[config.mk]
export PLATFORM = asap7
export DESIGN_NAME = l2_bus_arbiter
export DESIGN_NICKNAME = d
export VERILOG_FILES = /design/src/rtl/l2_arb_pkg.sv /design/src/rtl/sat_counter8.sv /design/src/rtl/l2_bus_arbiter.sv
export SDC_FILE = /design/constraint.sdc
export NUM_CORES = 1
export LEC_CHECK = 0
export BUFFER_PORTS_ARGS = -buffer_cell BUFx2_ASAP7_75t_R
export CELL_PAD_IN_SITES_DETAIL_PLACEMENT = 0
export CELL_PAD_IN_SITES_GLOBAL_PLACEMENT = 1
export CORE_UTILIZATION = 35
export CORNER = WC
export CTS_CLUSTER_DIAMETER = 5
export DETAILED_ROUTE_END_ITERATION = 6
export GPL_TIMING_DRIVEN = 0
export PLACE_DENSITY = 0.87
export SLEW_MARGIN = 15
export SYNTH_ARGS = -nofsm -noshare
export SYNTH_HDL_FRONTEND = slang
export SYNTH_SLANG_ARGS = --single-unit
[constraint.sdc]
# times in ps, capacitances in fF
create_clock -name clk -period 790 [get_ports clk]
set_clock_uncertainty 20 [all_clocks]
set_input_delay 118.5 -clock clk [delete_from_list [all_inputs] [get_ports clk]]
set_output_delay 118.5 -clock clk [all_outputs]
set_load 3 [all_outputs]
[src/rtl/l2_arb_pkg.sv]
// Shared types and address-field geometry for the two-core L2 bus arbiter.
package l2_arb_pkg;

  localparam int ADDR_W   = 15;
  localparam int TAG_W    = 5;
  localparam int INDEX_W  = 6;
  localparam int OFFSET_W = 4;

  typedef enum logic [1:0] {
    ARB_IDLE = 2'd0,
    OWN0     = 2'd1,
    OWN1     = 2'd2,
    RELEASE  = 2'd3
  } arb_state_t;

endpackage

[src/rtl/sat_counter8.sv]
// 8-bit event counter that sticks at 8'hFF instead of wrapping.
module sat_counter8 (
  input  logic       clk,
  input  logic       rst_n,
  input  logic       i_en,
  output logic [7:0] o_count
);

  logic [7:0] r_count;

  // NOTE: sequential state is written only with non-blocking assignments so
  // every flop samples pre-edge values regardless of block ordering.
  always_ff @(posedge clk or negedge rst_n) begin
    if (!rst_n) begin
      r_count <= 8'd0;
    end else if (i_en && (r_count != 8'hFF)) begin
      r_count <= r_count + 8'd1;
    end
  end

  assign o_count = r_count;

endmodule

[src/rtl/l2_bus_arbiter.sv]
// Two-core L2 bus arbiter: round-robin on conflict, one-cycle release gap,
// snoop broadcast to the non-owning core and saturating usage statistics.
module l2_bus_arbiter
  import l2_arb_pkg::*;
#(
  parameter int n       = 32,
  parameter int tag_w   = TAG_W,
  parameter int index_w = INDEX_W
) (
  input  logic               clk,
  input  logic               reset,
  input  logic               c0_read_request,
  input  logic               c1_read_request,
  input  logic               c0_write_request,
  input  logic               c1_write_request,
  input  logic [ADDR_W-1:0]  c0_word_address,
  input  logic [ADDR_W-1:0]  c1_word_address,
  input  logic [n-1:0]       c0_write_word,
  input  logic [n-1:0]       c1_write_word,
  output logic [n-1:0]       c0_read_word,
  output logic [n-1:0]       c1_read_word,
  output logic               c0_L2_busy,
  output logic               c1_L2_busy,
  output logic               c0_others_read_request,
  output logic               c0_others_write_request,
  output logic               c1_others_read_request,
  output logic               c1_others_write_request,
  output logic [tag_w-1:0]   c0_others_block_tag,
  output logic [tag_w-1:0]   c1_others_block_tag,
  output logic [index_w-1:0] c0_others_block_index,
  output logic [index_w-1:0] c1_others_block_index,
  output logic [ADDR_W-1:0]  mem_address,
  output logic [n-1:0]       mem_wdata,
  output logic               mem_re,
  output logic               mem_we,
  input  logic [n-1:0]       mem_rdata,
  input  logic               mem_busy,
  output logic [31:0]        arb_statistics
);

  arb_state_t r_state, w_state_next;
  logic       r_last_grant, w_last_grant_next;
  logic       w_conflict;
  logic       w_req0, w_req1, w_grant0, w_grant1, w_adv;
  logic [n-1:0] r_read_word0, r_read_word1;
  logic [7:0] w_grant0_cnt, w_grant1_cnt, w_conflict_cnt, w_snoop_cnt;

  assign w_req0   = c0_read_request | c0_write_request;
  assign w_req1   = c1_read_request | c1_write_request;
  assign w_grant0 = (r_state == OWN0);
  assign w_grant1 = (r_state == OWN1);
  assign w_adv    = ~mem_busy;

  always_ff @(posedge clk or negedge reset) begin
    if (!reset) begin
      r_state      <= ARB_IDLE;
      r_last_grant <= 1'b1;
    end else if (w_adv) begin
      r_state      <= w_state_next;
      r_last_grant <= w_last_grant_next;
    end
  end

  // NOTE: every variable driven here gets a default first so no path can
  // leave it unassigned and infer a latch.
  always_comb begin
    w_state_next      = r_state;
    w_last_grant_next = r_last_grant;
    w_conflict        = 1'b0;
    case (r_state)
      ARB_IDLE: begin
        if (w_req0 && w_req1) begin
          w_conflict        = 1'b1;
          w_state_next      = r_last_grant ? OWN0 : OWN1;
          w_last_grant_next = ~r_last_grant;
        end else if (w_req0) begin
          w_state_next = OWN0;
        end else if (w_req1) begin
          w_state_next = OWN1;
        end
      end
      OWN0:    if (!w_req0) w_state_next = RELEASE;
      OWN1:    if (!w_req1) w_state_next = RELEASE;
      RELEASE: w_state_next = ARB_IDLE;
      default: w_state_next = ARB_IDLE;
    endcase
  end

  // Reset gates the combinational outputs so they drop the instant reset falls.
  always_comb begin
    mem_address             = '0;
    mem_wdata               = '0;
    mem_re                  = 1'b0;
    mem_we                  = 1'b0;
    c0_L2_busy              = 1'b0;
    c1_L2_busy              = 1'b0;
    c0_others_read_request  = 1'b0;
    c0_others_write_request = 1'b0;
    c1_others_read_request  = 1'b0;
    c1_others_write_request = 1'b0;
    c0_others_block_tag     = '0;
    c0_others_block_index   = '0;
    c1_others_block_tag     = '0;
    c1_others_block_index   = '0;
    if (reset) begin
      c0_L2_busy = w_grant0 ? mem_busy : w_req0;
      c1_L2_busy = w_grant1 ? mem_busy : w_req1;
      case (r_state)
        OWN0: begin
          mem_address             = c0_word_address;
          mem_wdata               = c0_write_word;
          mem_re                  = c0_read_request;
          mem_we                  = c0_write_request & ~c0_read_request;
          c1_others_read_request  = c0_read_request;
          c1_others_write_request = c0_write_request;
          c1_others_block_tag     = c0_word_address[ADDR_W-1 -: tag_w];
          c1_others_block_index   = c0_word_address[OFFSET_W +: index_w];
        end
        OWN1: begin
          mem_address             = c1_word_address;
          mem_wdata               = c1_write_word;
          mem_re                  = c1_read_request;
          mem_we                  = c1_write_request & ~c1_read_request;
          c0_others_read_request  = c1_read_request;
          c0_others_write_request = c1_write_request;
          c0_others_block_tag     = c1_word_address[ADDR_W-1 -: tag_w];
          c0_others_block_index   = c1_word_address[OFFSET_W +: index_w];
        end
        default: ;
      endcase
    end
  end

  // Both read-word registers track the bus; only the unfrozen L1 consumes it.
  always_ff @(posedge clk or negedge reset) begin
    if (!reset) begin
      r_read_word0 <= '0;
      r_read_word1 <= '0;
    end else if (w_adv) begin
      r_read_word0 <= mem_rdata;
      r_read_word1 <= mem_rdata;
    end
  end

  assign c0_read_word = r_read_word0;
  assign c1_read_word = r_read_word1;

  sat_counter8 u_grant0_cnt (
    .clk     (clk),
    .rst_n   (reset),
    .i_en    (w_adv && (r_state == ARB_IDLE) && (w_state_next == OWN0)),
    .o_count (w_grant0_cnt)
  );

  sat_counter8 u_grant1_cnt (
    .clk     (clk),
    .rst_n   (reset),
    .i_en    (w_adv && (r_state == ARB_IDLE) && (w_state_next == OWN1)),
    .o_count (w_grant1_cnt)
  );

  sat_counter8 u_conflict_cnt (
    .clk     (clk),
    .rst_n   (reset),
    .i_en    (w_adv && w_conflict),
    .o_count (w_conflict_cnt)
  );

  sat_counter8 u_snoop_cnt (
    .clk     (clk),
    .rst_n   (reset),
    .i_en    (w_adv && ((w_grant0 && c0_write_request) || (w_grant1 && c1_write_request))),
    .o_count (w_snoop_cnt)
  );

  assign arb_statistics = {w_grant0_cnt, w_grant1_cnt, w_conflict_cnt, w_snoop_cnt};

endmodule

== Yosys cells after proc, flatten, opt, wreduce, memory -nomap -nowiden ==
Cells that the tools add are included.
Widths: inputs -> output; s select.

* Bits of input ports: 133
* Word-level logic and storage cells: 80
* Register bits after elaboration: 67
* Output and inout bits: 173

* Mux-type cells: 37
* Add/sub/neg operators: 4
* Bitwise gates (word level): 8
* Equal/unequal tests: 9
* Reduce and logical (&&, ||, !) cells: 15

{| class="wikitable"
|+ Operators with widths
! cell !! number
|-
| $pmux 32 s2 || 1
|-
| $add 8x1->8 const B || 4
|-
| $mux 32 || 1
|-
| $ne 8x8->1 const B || 4
|-
| $pmux 15 s2 || 1
|-
| $mux 6 || 4
|-
| $mux 5 || 4
|-
| $mux 1 || 16
|-
| $mux 15 || 1
|-
| $logic_and 1x1->1 || 12
|-
| $mux 2 || 6
|-
| $pmux 2 s4 || 1
|-
| $eq 2x2->1 const B || 3
|-
| $eq 2x1->1 const B || 2
|-
| $not 1->1 || 4
|-
| $pmux 1 s2 || 2
|-
| $reduce_and 3->1 || 1
|-
| $and 1x1->1 || 2
|-
| $logic_not 2->1 || 1
|-
| $or 1x1->1 || 2
|-
| $logic_or 1x1->1 || 1
|}

== Longest topological paths before layout ==
Gate-level depths: netlist of the first run.

* Word-level depth: 8
* Mapped depth: 7
* Depth with buffers taken out: 5

== By module ==
A second synthesis of the first run with hierarchy kept.

* Cell total of the unflattened synthesis: 454
* Area, all modules: 62.009 µm²

{| class="wikitable"
|+ By module, submodules not included
! module !! seq. area each (µm²) !! area each (µm²) !! cells each !! times used
|-
| l2_bus_arbiter || 13.268 || 38.331 || 298 || 1
|-
| sat_counter8 || 3.033 || 5.919 || 39 || 4
|}

== Least setup slack after synthesis of the first run ==
Ideal clock, no wire load.

* Path type: flip-flop to output port
* From: reg r_state[0]
* To: out mem_address[0]
* Required time: 651.5 ps
* Path buffers: 3
* Arrival time: 340.4 ps
* Cell stages (with the launch flop): 7
* Slack: 311.1 ps
* Path through: DFFASRHQNx1 > BUFx6f > INVx3 > AND3x1 > BUFx2 > BUFx2 > AO22x1

* Word-level cells in the longest chain between the ends: 3
* Elaborated cells between the ends (all ways): 4
* Classes of those cells: eq/ne: 2; mux: 2

{| class="wikitable"
|+ RTL lines
! what !! line !! RTL
|-
| from (decl) || l2_bus_arbiter.sv:41 || <nowiki>arb_state_t r_state, w_state_next;</nowiki>
|-
| from (signal assigned) || l2_bus_arbiter.sv:59 || <nowiki>r_state <= w_state_next;</nowiki>
|-
| $eq 2x2->1 / $eq 2x1->1 (equally long branches) || l2_bus_arbiter.sv:108 || <nowiki>case (r_state)</nowiki>
|-
| $pmux 15 s2 * || l2_bus_arbiter.sv:108 ||
|-
| $mux 15 * || l2_bus_arbiter.sv:105 || <nowiki>if (reset) begin</nowiki>
|-
| to (decl) || l2_bus_arbiter.sv:32 || <nowiki>output logic [ADDR_W-1:0] mem_address,</nowiki>
|}

Every way passes the cells marked *; elsewhere a longest branch is shown, timed or not.

== Worst setup path after layout of the first run ==
* From: reg r_state[0]
* To: out mem_wdata[17]

* Word-level cells in the longest chain between the ends: 3
* Elaborated cells between the ends (all ways): 4
* Classes of those cells: eq/ne: 2; mux: 2

{| class="wikitable"
|+ RTL lines
! what !! line !! RTL
|-
| $eq 2x2->1 / $eq 2x1->1 (equally long branches) || l2_bus_arbiter.sv:108 ||
|-
| $pmux 32 s2 * || l2_bus_arbiter.sv:108 ||
|-
| $mux 32 * || l2_bus_arbiter.sv:105 ||
|-
| to (decl) || l2_bus_arbiter.sv:33 || <nowiki>output logic [n-1:0] mem_wdata,</nowiki>
|}

Marks and branches as above.

==> results of run 1 <==
==> metrics by stage <==
| step | instances | hold slack (ps) | worst slack (ps) |
|---|---|---|---|
| 4_1_cts | 940 | 10.1 | 146 |
| 2_1_floorplan | 521 | 55.7 | 311 |
| 5_1_grt | 940 | 7.37 | 127 |
| 3_3_place_gp | 922 | 67.8 | 11.4 |
| 6_report | 940 | 14.2 | 151 |
| 3_5_place_dp | 924 | 68.2 | 160 |
==> routing by layer <==
metal / vias up / GRT usage, % / wire length [microns]
M6: 0 / 0 / 0
M5: 0 / 4.62 / 141
M3: 427 / 19.9 / 869
M7: - / 0 / 0
M2: 2902 / 19.7 / 625
M4: 148 / 4.45 / 251
M1: 2148 / - / -
==> cell families after synthesis <==
group                  after synthesis  share of synthesized area [%]
AO/OA/AOI/OAI                       99                           18.1
XOR/XNOR                            17                           4.69
buffers and inverters              125                           11.9
flip-flops                          67                           42.5
other                                1                         0.0733
AND/OR/NAND/NOR                    146                           22.7
==> worst max-delay path by stage <==
stage,from,to,slack [ps],depth (start not counted)
6_report,r_state[0]$_DFFE_PN0N_,mem_wdata[17],151,7
5_1_grt,r_state[0]$_DFFE_PN0N_,mem_wdata[15],127,7
4_1_cts,r_state[0]$_DFFE_PN0N_,mem_wdata[15],146,7
3_5_place_dp,reset,mem_wdata[15],160,7
3_3_place_gp,reset,mem_wdata[17],11,6
2_1_floorplan,r_state[0]$_DFFE_PN0N_,mem_address[0],311,6
==> placed cells by master, fill, tap and decap left out, types with 7 or more instances in the layout <==
cell type and count:
TIEHIx1 67, OR3x1 17, BUFx2 355, INVx1 71, AND2x2 64, NOR2x1 13, OR4x1 12, AO22x1 36
DFFASRHQNx1 67, AO21x1 42, XNOR2x2 12, BUFx4 10, OR2x2 17, AND3x1 7
==> flip-flops by register name, summed over array words and instances (netlist names) <==
signal / flops
c1_read_word: 32
r_last_grant: 1
r_state: 2
u_conflict_cnt.o_count: 8
u_grant0_cnt.o_count: 8
u_grant1_cnt.o_count: 8
u_snoop_cnt.o_count: 8
==> worst register-to-register path: stages, from the launching register on <==
cell	delay, ps
DFFASRHQNx1	121
OR4x1	90
OR3x1	52
OR4x1	78
NAND2x1	28
AND2x4	33
==> power groups by stage <==
| stage | combinational, mW | clock, mW | sequential [mW] |
|---|---|---|---|
| 6_report | 0.212 | 0.0517 | 0.115 |
| 3_5_place_dp | 0.213 | 0 | 0.117 |
| 2_1_floorplan | 0.143 | 0 | 0.114 |
| 3_3_place_gp | 0.212 | 0 | 0.117 |
| 5_1_grt | 0.222 | 0.0551 | 0.117 |
| 4_1_cts | 0.214 | 0.0530 | 0.115 |
==> area by class of cell <==
class | instances | area, sq um | share of cell area, %
Timing Repair Buffer | 307 | 22.8 | 25.4
Tap cell | 96 | 2.80 | 3.12
Sequential cell | 67 | 25.4 | 28.3
Tie cell | 67 | 2.93 | 3.26
Inverter | 72 | 3.18 | 3.54
Clock inverter | 6 | 0.481 | 0.536
Buffer | 53 | 3.95 | 4.40
Multi-Input combinational cell | 262 | 27.1 | 30.2
Clock buffer | 10 | 1.09 | 1.22
==> results summary, run 1 <==
The run finished with clean final reports. For this run, the detailed router's first-pass iteration total came to 4. After clock tree synthesis, the clock-pin slew on the worst setup and hold paths is 36 ps. The die width came out at 15.1 microns. The total power is 0.379 mW.

The clock share of power is 13.7%. The number of global-route vias before repair came to 5311. The post-route cell area is 89.8 sq um. Traced cell by cell, the critical path runs through BUFx6f -> INVx3 -> AND3x1 -> BUFx2 -> BUFx2 -> AO22x1 -> BUFx2.

The placeable core region is 169 sq um. The yosys synthesis warning count came out at 1. The worst path buffer plus inverter count came out at 5. The worst flop-to-flop path startpoint is u_grant1_cnt.o_count[1]$_DFFE_PN0P_. INVx1 is the most common cell in the netlist.

A synthesized cell averages 0.131 sq um. The share of flip-flops with an asynchronous set or reset after synthesis came out at 100%. Summing all placed instances gives a cell area of 88.2 sq um. The post-CTS setup-driven buffer insertion count came out at 0. After clock tree synthesis, the flow added hold-fix buffers numbering 0. In the routed design, unresolved DRC markers number 0. The relative area change from synthesis to final layout is 50.4%.

The time the worst path needs with I/O delays and setup is 639 ps. The worst-case headroom to the max-slew limit is 68.7%. The total number of vias is 5625. The total negative setup slack came out at 0 ps. The biggest fanout along the worst timing path is 10. In this run the clock root is driven by a BUFx4. Dividing the detail-routed wire length by the instance count gives 2.01 microns.

Based on the critical path, the design can be clocked at up to 1.57 GHz. The post-route fraction of the period consumed by the critical path came out at 80.8%. The final hold violation count came out at 0. The weighted congestion reported at the end of routability-driven placement came out at 0.592. The number of max-cap violations is 0. STA classifies the critical path endpoint as an output pin. The internal portion of total power is 0.216 mW.

The sequential power share is 30.4%. For this run, the slowest stage of the critical path takes 97 ps. By startpoint and endpoint, the worst setup path is classified as register to output pin. The total congestion overflow came out at 0. The combinational group share of total power is 56.0%. By count the netlist is led by 71 x INVx1, 67 x DFFASRHQNx1, 64 x AND2x2. In the final design database the tool counted 972 nets. The largest total area in the synthesized netlist belongs to DFFASRHQNx1. The total power density per cell area is 4220 nW/um^2. At the worst endpoint, the required time is 652 ps. The cell occurring most often along the worst timing path is BUFx2.

The number of top-level design ports came out at 306. The family with the most delay on the worst path is buffers and inverters. The final setup violation count is 0.

For the worst setup path, the data arrival time is 500 ps. The port buffer count is 305. Clock latency on the worst-skew pair, taken at its later pin, is 90 ps. Measured on the finished design, the core utilization comes to 53.3%. The total CTS buffers came out at 9.

The minimum setup slack among reg-to-reg paths is 342 ps. For this design, the slowest cell found on the critical path is DFFASRHQNx1. The synthesized instance count came out at 455. The number of rows created at floorplan came out at 48. For this run, the total global-route usage over all layers was measured as 9.92%. In this run the critical register-to-register path is captured at u_grant1_cnt.o_count[6]$_DFFE_PN0P_. The switching part of the total is 42.8%. The analysis attributes to net switching a power of 0.162 mW.

Entering global routing, the biggest net connects 34 pins. By area the synthesized netlist is led by DFFASRHQNx1 43%, AND2x2 9.4%, AO22x1 7.9%. The measured slew at the worst slew-check pin came out at 100 ps.

The synthesized netlist contains 32 unique library cells. The die covers 227 sq um. The mapped cell area came out at 59.7 sq um. The proportion of netlist area held by the largest area contributor is 42.5%.

The layout has 954 filler cells. 0 antenna diodes ended up in the layout. The path class of the tightest hold or removal check is primary input to asynchronous set/reset pin.

The depth of the worst register-to-register path came out at 5. After the first detailed-routing iteration, the DRC count stood at 136. Setup repair after global routing left no endpoint under its margin.

The number of pins exceeding their max-slew limit in the final report was 0. Using the TritonRoute via totals, the vias-per-cell ratio works out to 5.98. The HPWL after detailed placement is 1590 microns.

In this run, synthesis produced a sequential element count of 67. The H-tree was split into 3 levels. The share of final-layout standard cells stronger than drive strength 1 came out at 57.0%.

TritonCTS built the clock tree. The final antenna-violating net count came out at 0. The final layout contains routed wiring with a total length of 1890 microns. The worst-case clock buffer depth is 2.

The wire length of the first global-routing pass is 2840 microns. For this run, the register share of the synthesized area comes to 42.5%. The number of cells upsized or downsized after cts is 0. The height of the chip is 15.1 microns. The peak supply drop is 0.00108 V. For this run, the leading register cell type out of synthesis is DFFASRHQNx1. The number of clock sinks seen by CTS is 67. The analysis attributes to cell leakage a power of 1020 nW.

The startpoint type of the worst setup path is a register. The effective utilization at floorplan is 35.4%.
No activity file was read; power rests on OpenSTA's default activity.
==> inputs of run 2 (changes only) <==
CORE_UTILIZATION = 29   (was 35)
PLACE_DENSITY = 0.77   (was 0.87)
clock period = 535 ps   (was 790 ps; I/O delays follow)
==> results summary, run 2 (synthesis gave the netlist of run 1 again) <==
The count of filler cells inserted in the layout is 1131. The wire-length estimate of the detail-placed layout is 1550 microns. The most frequent standard cell in the layout excluding fill and tap cells is BUFx2. The total M4 wirelength after detailed routing came out at 281 microns. The cell occurring most often along the worst timing path is BUFx6f. The clock reaches the later pin of the worst-skew pair after 89 ps. After global routing the overflow that remains totals 0.

The area occupied by multi-input gates came out at 27.3 sq um. The number of top-level design ports came out at 306. The final antenna-violating net count is 0. The floorplan die area came out at 267 sq um. The post-route fraction of the period consumed by the critical path is 99.7%. The die width is 16.3 microns.

The H-tree was split into 3 levels. In this run, CTS created clock tree buffers numbering 9. The data required time of the critical path came out at 435 ps. For this run, design rule violations remaining after detail routing come to 0. The slowest stage of the critical path is the DFFASRHQNx1 cell. The depth of the worst register-to-register path is 6.

The first detailed-routing pass ran for 4 iterations. The number of antenna diodes in the final layout is 0. Measured against its own limit, the worst slew margin works out to 67.6%. The signal on the critical path passes through BUFx6f -> BUFx6f -> AND3x2 -> BUFx6f -> AO32x1 -> BUFx2 -> BUFx2. The sum of routed wire segments on M2 came out at 621 microns. The number of clock sinks seen by CTS is 67. The count of placed standard cells in the final layout, fillers left out came out at 988. The number of pins exceeding their max-slew limit in the final report came out at 0. In this run the critical register-to-register path is captured at u_snoop_cnt.o_count[2]$_DFFE_PN0P_. The placeable core region is 201 sq um. The root buffer cell chosen for the clock tree is BUFx4. The flow ran to the end, and the final reports show no timing, DRC or antenna violations. Of the cells placed in the final design, the portion with a size suffix greater than 1 is 59.3%.

Across the run, the number of max-cap violations was 0. The port buffer count is 305. The largest single stage delay on the critical path is 96 ps. The post-placement cell count came out at 932.

For this run, the top clock speed supported by timing is 1.88 GHz. The minimum setup slack among reg-to-reg paths is 59 ps. The worst register-to-register path begins at r_state[1]$_DFFE_PN0N_. For this design the ratio of total power to cell area is 6190 nW/um^2. The sequential cell area in the final layout is 25.4 sq um. The leakage power summed over all cells is 1110 nW. The per-cell via count in the routed design is 5.76. The number of rows created at floorplan came out at 52.

IR analysis of the VDD net gives a maximum drop of 0.00158 V. In the final timing run, aggregate negative setup slack is 0 ps. By startpoint and endpoint, the worst setup path is classified as register to output pin. The worst setup path is launched from a register. The measured slew at the worst slew-check pin is 104 ps.

The flip-flop count of the largest register, all copies and words added came out at 32. The relative area change from synthesis to final layout is 57.8%. After detailed routing, the total wire length is 1870 microns. The clock-pin slew of the registers on the worst-case setup and hold paths is 34 ps. After detailed routing, the M3 layer carries 845 microns of wire. The global routing usage summed across all routing layers came out at 8.22%. The number of global-route vias before repair came to 5440. Setup violations remaining at the end of the flow were counted as 0. TritonCTS built the clock tree. The wire length of the first global-routing pass came out at 2810 microns.

Setup repair after global routing could not meet its margin everywhere. The final-stage net count came out at 1012. The average wire per standard cell is 1.89 microns. The time the worst path needs with I/O delays and setup came out at 533 ps. The total number of vias is 5692. The tightest min-delay check is of the primary input to asynchronous set/reset pin type. Leaving out fill and tap cells, the most frequent cells in the layout are 369 x BUFx2, 70 x INVx1, 67 x DFFASRHQNx1, 67 x TIEHIx1, 64 x AND2x2.

The final hold violation count is 0. The worst-case clock buffer depth came out at 2. Entering global routing, the biggest net connects 34 pins. The worst setup path is captured at an output pin. The critical path data arrival time is 433 ps. The weighted congestion reported at the end of routability-driven placement came out at 0.536. The height of the chip is 16.3 microns.

The effective utilization at floorplan came out at 29.7%. The biggest fanout along the worst timing path came out at 10. The detailed router's first-iteration violation count came out at 110.
-- run 2: critical path: cells and delay by family (launching register included) --
family	cells	cell delay [ps]
AO/OA/AOI/OAI	1	47
buffers and inverters	5	164
flip-flops	1	96
AND/OR/NAND/NOR	1	35
-- run 2: worst max-delay path by stage --
stage / start / endpoint / slack (ps) / cells after the start
finish: r_state[0]$_DFFE_PN0N_ / mem_we / 2 / 7
global route: r_state[0]$_DFFE_PN0N_ / mem_address[1] / -15 / 7
CTS: r_state[0]$_DFFE_PN0N_ / mem_we / -3 / 7
detailed placement: reset / mem_address[1] / -21 / 7
global placement: reset / mem_address[1] / -186 / 6
floorplan: r_state[0]$_DFFE_PN0N_ / mem_address[0] / 94 / 6
-- run 2: timing repair --
item                       in CTS  in global routing
setup buffers                   5                  0
hold buffers                   35                  0
resized for setup              24                 18
setup endpoints to repair      74                 43
pin swaps                       1                  1
hold endpoints to repair       44                  0
-- run 2: per-layer routing --
| layer | track usage [%] | up-vias | share of wire (%) |
|---|---|---|---|
| M1 | - | 2227 | - |
| M2 | 17.0 | 2920 | 33 |
| M3 | 16.6 | 423 | 45 |
| M4 | 3.53 | 122 | 15 |
| M5 | 3.08 | 0 | 6.3 |
| M6 | 0 | 0 | 0 |
| M7 | 0 | - | 0 |
-- run 2: stage by stage --
step | hold slack [ps] | area [sq um] | setup WS, ps | util, % | power [mW]
after floorplan | 17.4 | 62.6 | 94.3 | - | 0.380
after global placement | 69.0 | 87.9 | -186 | 43.7 | 0.486
after detailed placement | 67.8 | 88.5 | -21.2 | 44.1 | 0.487
after CTS | 16.3 | 93.9 | -2.55 | 46.8 | 0.586
after global routing | 14.0 | 94.2 | -14.9 | 46.9 | 0.609
final | 17.1 | 94.2 | 1.70 | 46.9 | 0.583
-- run 2: power by group --
part | switching, mW | internal (mW)
registers | 0.0274 | 0.142
logic | 0.171 | 0.160
clock network | 0.0423 | 0.0396
-- run 2: cell type report --
cell class	instances	share of cell area, %
clock buffer	13	1.53
tie	67	3.11
timing repair buffer	347	27.8
sequential	67	27.0
tap	104	3.22
clock inverter	3	0.263
inverter	72	3.41
buffer	53	4.77
multi-input combinational	262	28.9
==> inputs of run 3 (changes only) <==
CAP_MARGIN = 40   (was not set)
GPL_TIMING_DRIVEN = not set   (was 0)
==> results summary, run 3 (synthesis gave the netlist of run 1 again) <==
The flow ran to the end, and the final reports show no timing, DRC or antenna violations. The total number of vias came out at 5508. The number of pins exceeding their max-slew limit in the final report was 0. The multi-input combinational cells in the finished layout cover a total of 27.3 sq um. The clock network latency to the later pin of the worst-skew pair is 91 ps. The floorplan die area is 267 sq um. Headroom to the max-slew limit came out at 40.3%.

Setup repair after global routing could not meet its margin everywhere. At the pin with the least slew margin, the transition time is 191 ps. During I/O placement, the number of pins put on the boundary was 306. The first global-routing pass estimated 2750 microns of wire. Power comes to 0.575 mW. TritonCTS built the clock tree. After clock tree synthesis, the clock-pin slew on the worst setup and hold paths is 38 ps. The worst path buffer plus inverter count came out at 3. The tightest min-delay check is of the primary input to register type. The HPWL after detailed placement came out at 1450 microns. The detailed router's first-iteration violation count is 79. The length of the first detailed-routing pass in iterations is 3. The number of global-route vias before repair came out at 5356. The largest individual stage delay along the critical path comes from the cell DFFASRHQNx1.

On the worst path, the slowest cell contributes a delay of 109 ps. The leakage power summed over all cells came out at 1040 nW. CTS placed an instance of BUFx4 at the clock tree root. The H-tree generated during clock tree synthesis spans 3 levels. The weighted congestion reported at the end of routability-driven placement is 0.513.

The average wire per standard cell is 1.94 microns. The critical path in this run is classified as register to output pin. The die is 16.3 microns wide. Along the worst path, the maximum fanout reaches 13. The data required time of the critical path is 435 ps. The relative area change from synthesis to final layout is 51.5%. Once the floorplan was initialized, standard cells occupied 29.7% of the core.

The maximum number of pins on one net before global-route repair is 61. Summed over all layers, the global routing overflow is 0. The placeable core region is 201 sq um. Summed over all layers, the routed wires come to 1840 microns. The post-route fraction of the period consumed by the critical path came out at 97.8%.

The critical path goes through BUFx6f -> AND3x4 -> BUFx12f -> AND2x4 -> AO32x1 -> BUFx3. The port buffer count came out at 305. The fmax came out at 1.91 GHz. The total power density per cell area is 6360 nW/um^2. The worst-case clock buffer depth is 2. The final-stage net count came out at 969. Max-cap violations in this run came to 0.

The final hold violation count is 0. Clock tree synthesis found a total of 67 sinks. Clock tree synthesis inserted a total of 9 buffers. The family with the most delay on the worst path is flip-flops.

The placement-stage worst setup slack came out at 66.3 ps. The antenna diode count is 0. The final setup violation count is 0. The share of final-layout standard cells stronger than drive strength 1 is 57.3%. The flip-flop count of the largest register, all copies and words added is 32. The utilization of the core after routing came out at 45.0%. The height of the chip came out at 16.3 microns. The per-cell via count in the routed design is 5.83. In the final timing run, aggregate negative setup slack is 0 ps. The global routing usage summed across all routing layers is 8.05%. The top cell types in the final layout, fill and taps aside, are 344 x BUFx2, 69 x INVx1, 67 x DFFASRHQNx1, 67 x TIEHIx1, 63 x AND2x2. The setup slack after layout came out at 11.9 ps.

The critical path data arrival time came out at 423 ps. The time the worst path needs with I/O delays and setup came out at 523 ps. VDD sags by at most 0.00164 V. STA classifies the critical path startpoint as a register. The count of filler cells inserted in the layout is 1032. The final antenna-violating net count came out at 0.

The number of remaining DRC errors came out at 0. The most frequent standard cell in the layout excluding fill and tap cells is BUFx2. The sequential cell area in the final layout is 25.4 sq um. The critical path endpoint category is an output pin. The floorplan has 52 rows.
run 3: cell type report:
class                      instances  share of cell area (%)
tap                              104                    3.35
inverter                          72                    3.55
timing repair buffer             357                    29.5
clock inverter                     4                   0.419
tie                               67                    3.24
clock buffer                      12                    1.63
multi-input combinational        262                    30.2
sequential                        67                    28.1
run 3: power breakdown:
part / switching, mW / internal, mW
Clock: 0.0439 / 0.0430
Sequential: 0.0275 / 0.142
Combinational: 0.169 / 0.148
Total: 0.240 / 0.334
run 3: through the flow:
stage	cell area [sq um]	hold WS [ps]	instances
6_report	90.4	17.9	945
5_1_grt	90.4	9.16	945
4_1_cts	90.2	15.5	945
3_5_place_dp	84.7	66.6	885
3_3_place_gp	84.7	66.4	885
2_1_floorplan	62.6	17.4	521
run 3: worst paths after layout:
check | start | endpoint | slack (ps) | cells after the start
setup reg to reg | r_state[1]$_DFFE_PN0N_ | u_snoop_cnt.o_count[2]$_DFFE_PN0P_ | 57 | 6
setup / recovery | r_state[1]$_DFFE_PN0N_ | mem_we | 12 | 6
min in group asynchronous | reset | u_conflict_cnt.o_count[6]$_DFFE_PN0P_ | 22 | 3
max in group asynchronous | reset | c1_read_word[22]$_DFFE_PN0N_ | 388 | 3
hold reg to reg | u_snoop_cnt.o_count[7]$_DFFE_PN0P_ | u_snoop_cnt.o_count[7]$_DFFE_PN0P_ | 70 | 1
hold / removal | mem_rdata[9] | c1_read_word[9]$_DFFE_PN0N_ | 18 | 3
run 3: worst min-delay path, cell delays in order:
cell,delay (ps)
BUFx2,23
BUFx2,26
AO21x1,28
run 3: routing by layer:
layer	part of all wire (%)	global-route usage, %	vias up	wire, microns
M1	-	-	2139	-
M2	34	16.3	2831	622
M3	46	16.4	410	835
M4	14	3.47	128	258
M5	6.5	3.19	0	119
M6	0	0	0	0
M7	0	0	-	0
run 3: what timing repair did:
action / 4_1_cts / 5_1_grt
endpoints found under the hold margin: 42 / 0
setup buffers: 5 / 0
resized for setup: 10 / 6
endpoints found under the setup margin: 59 / 39
hold buffers: 35 / 0
cloned: 4 / 0
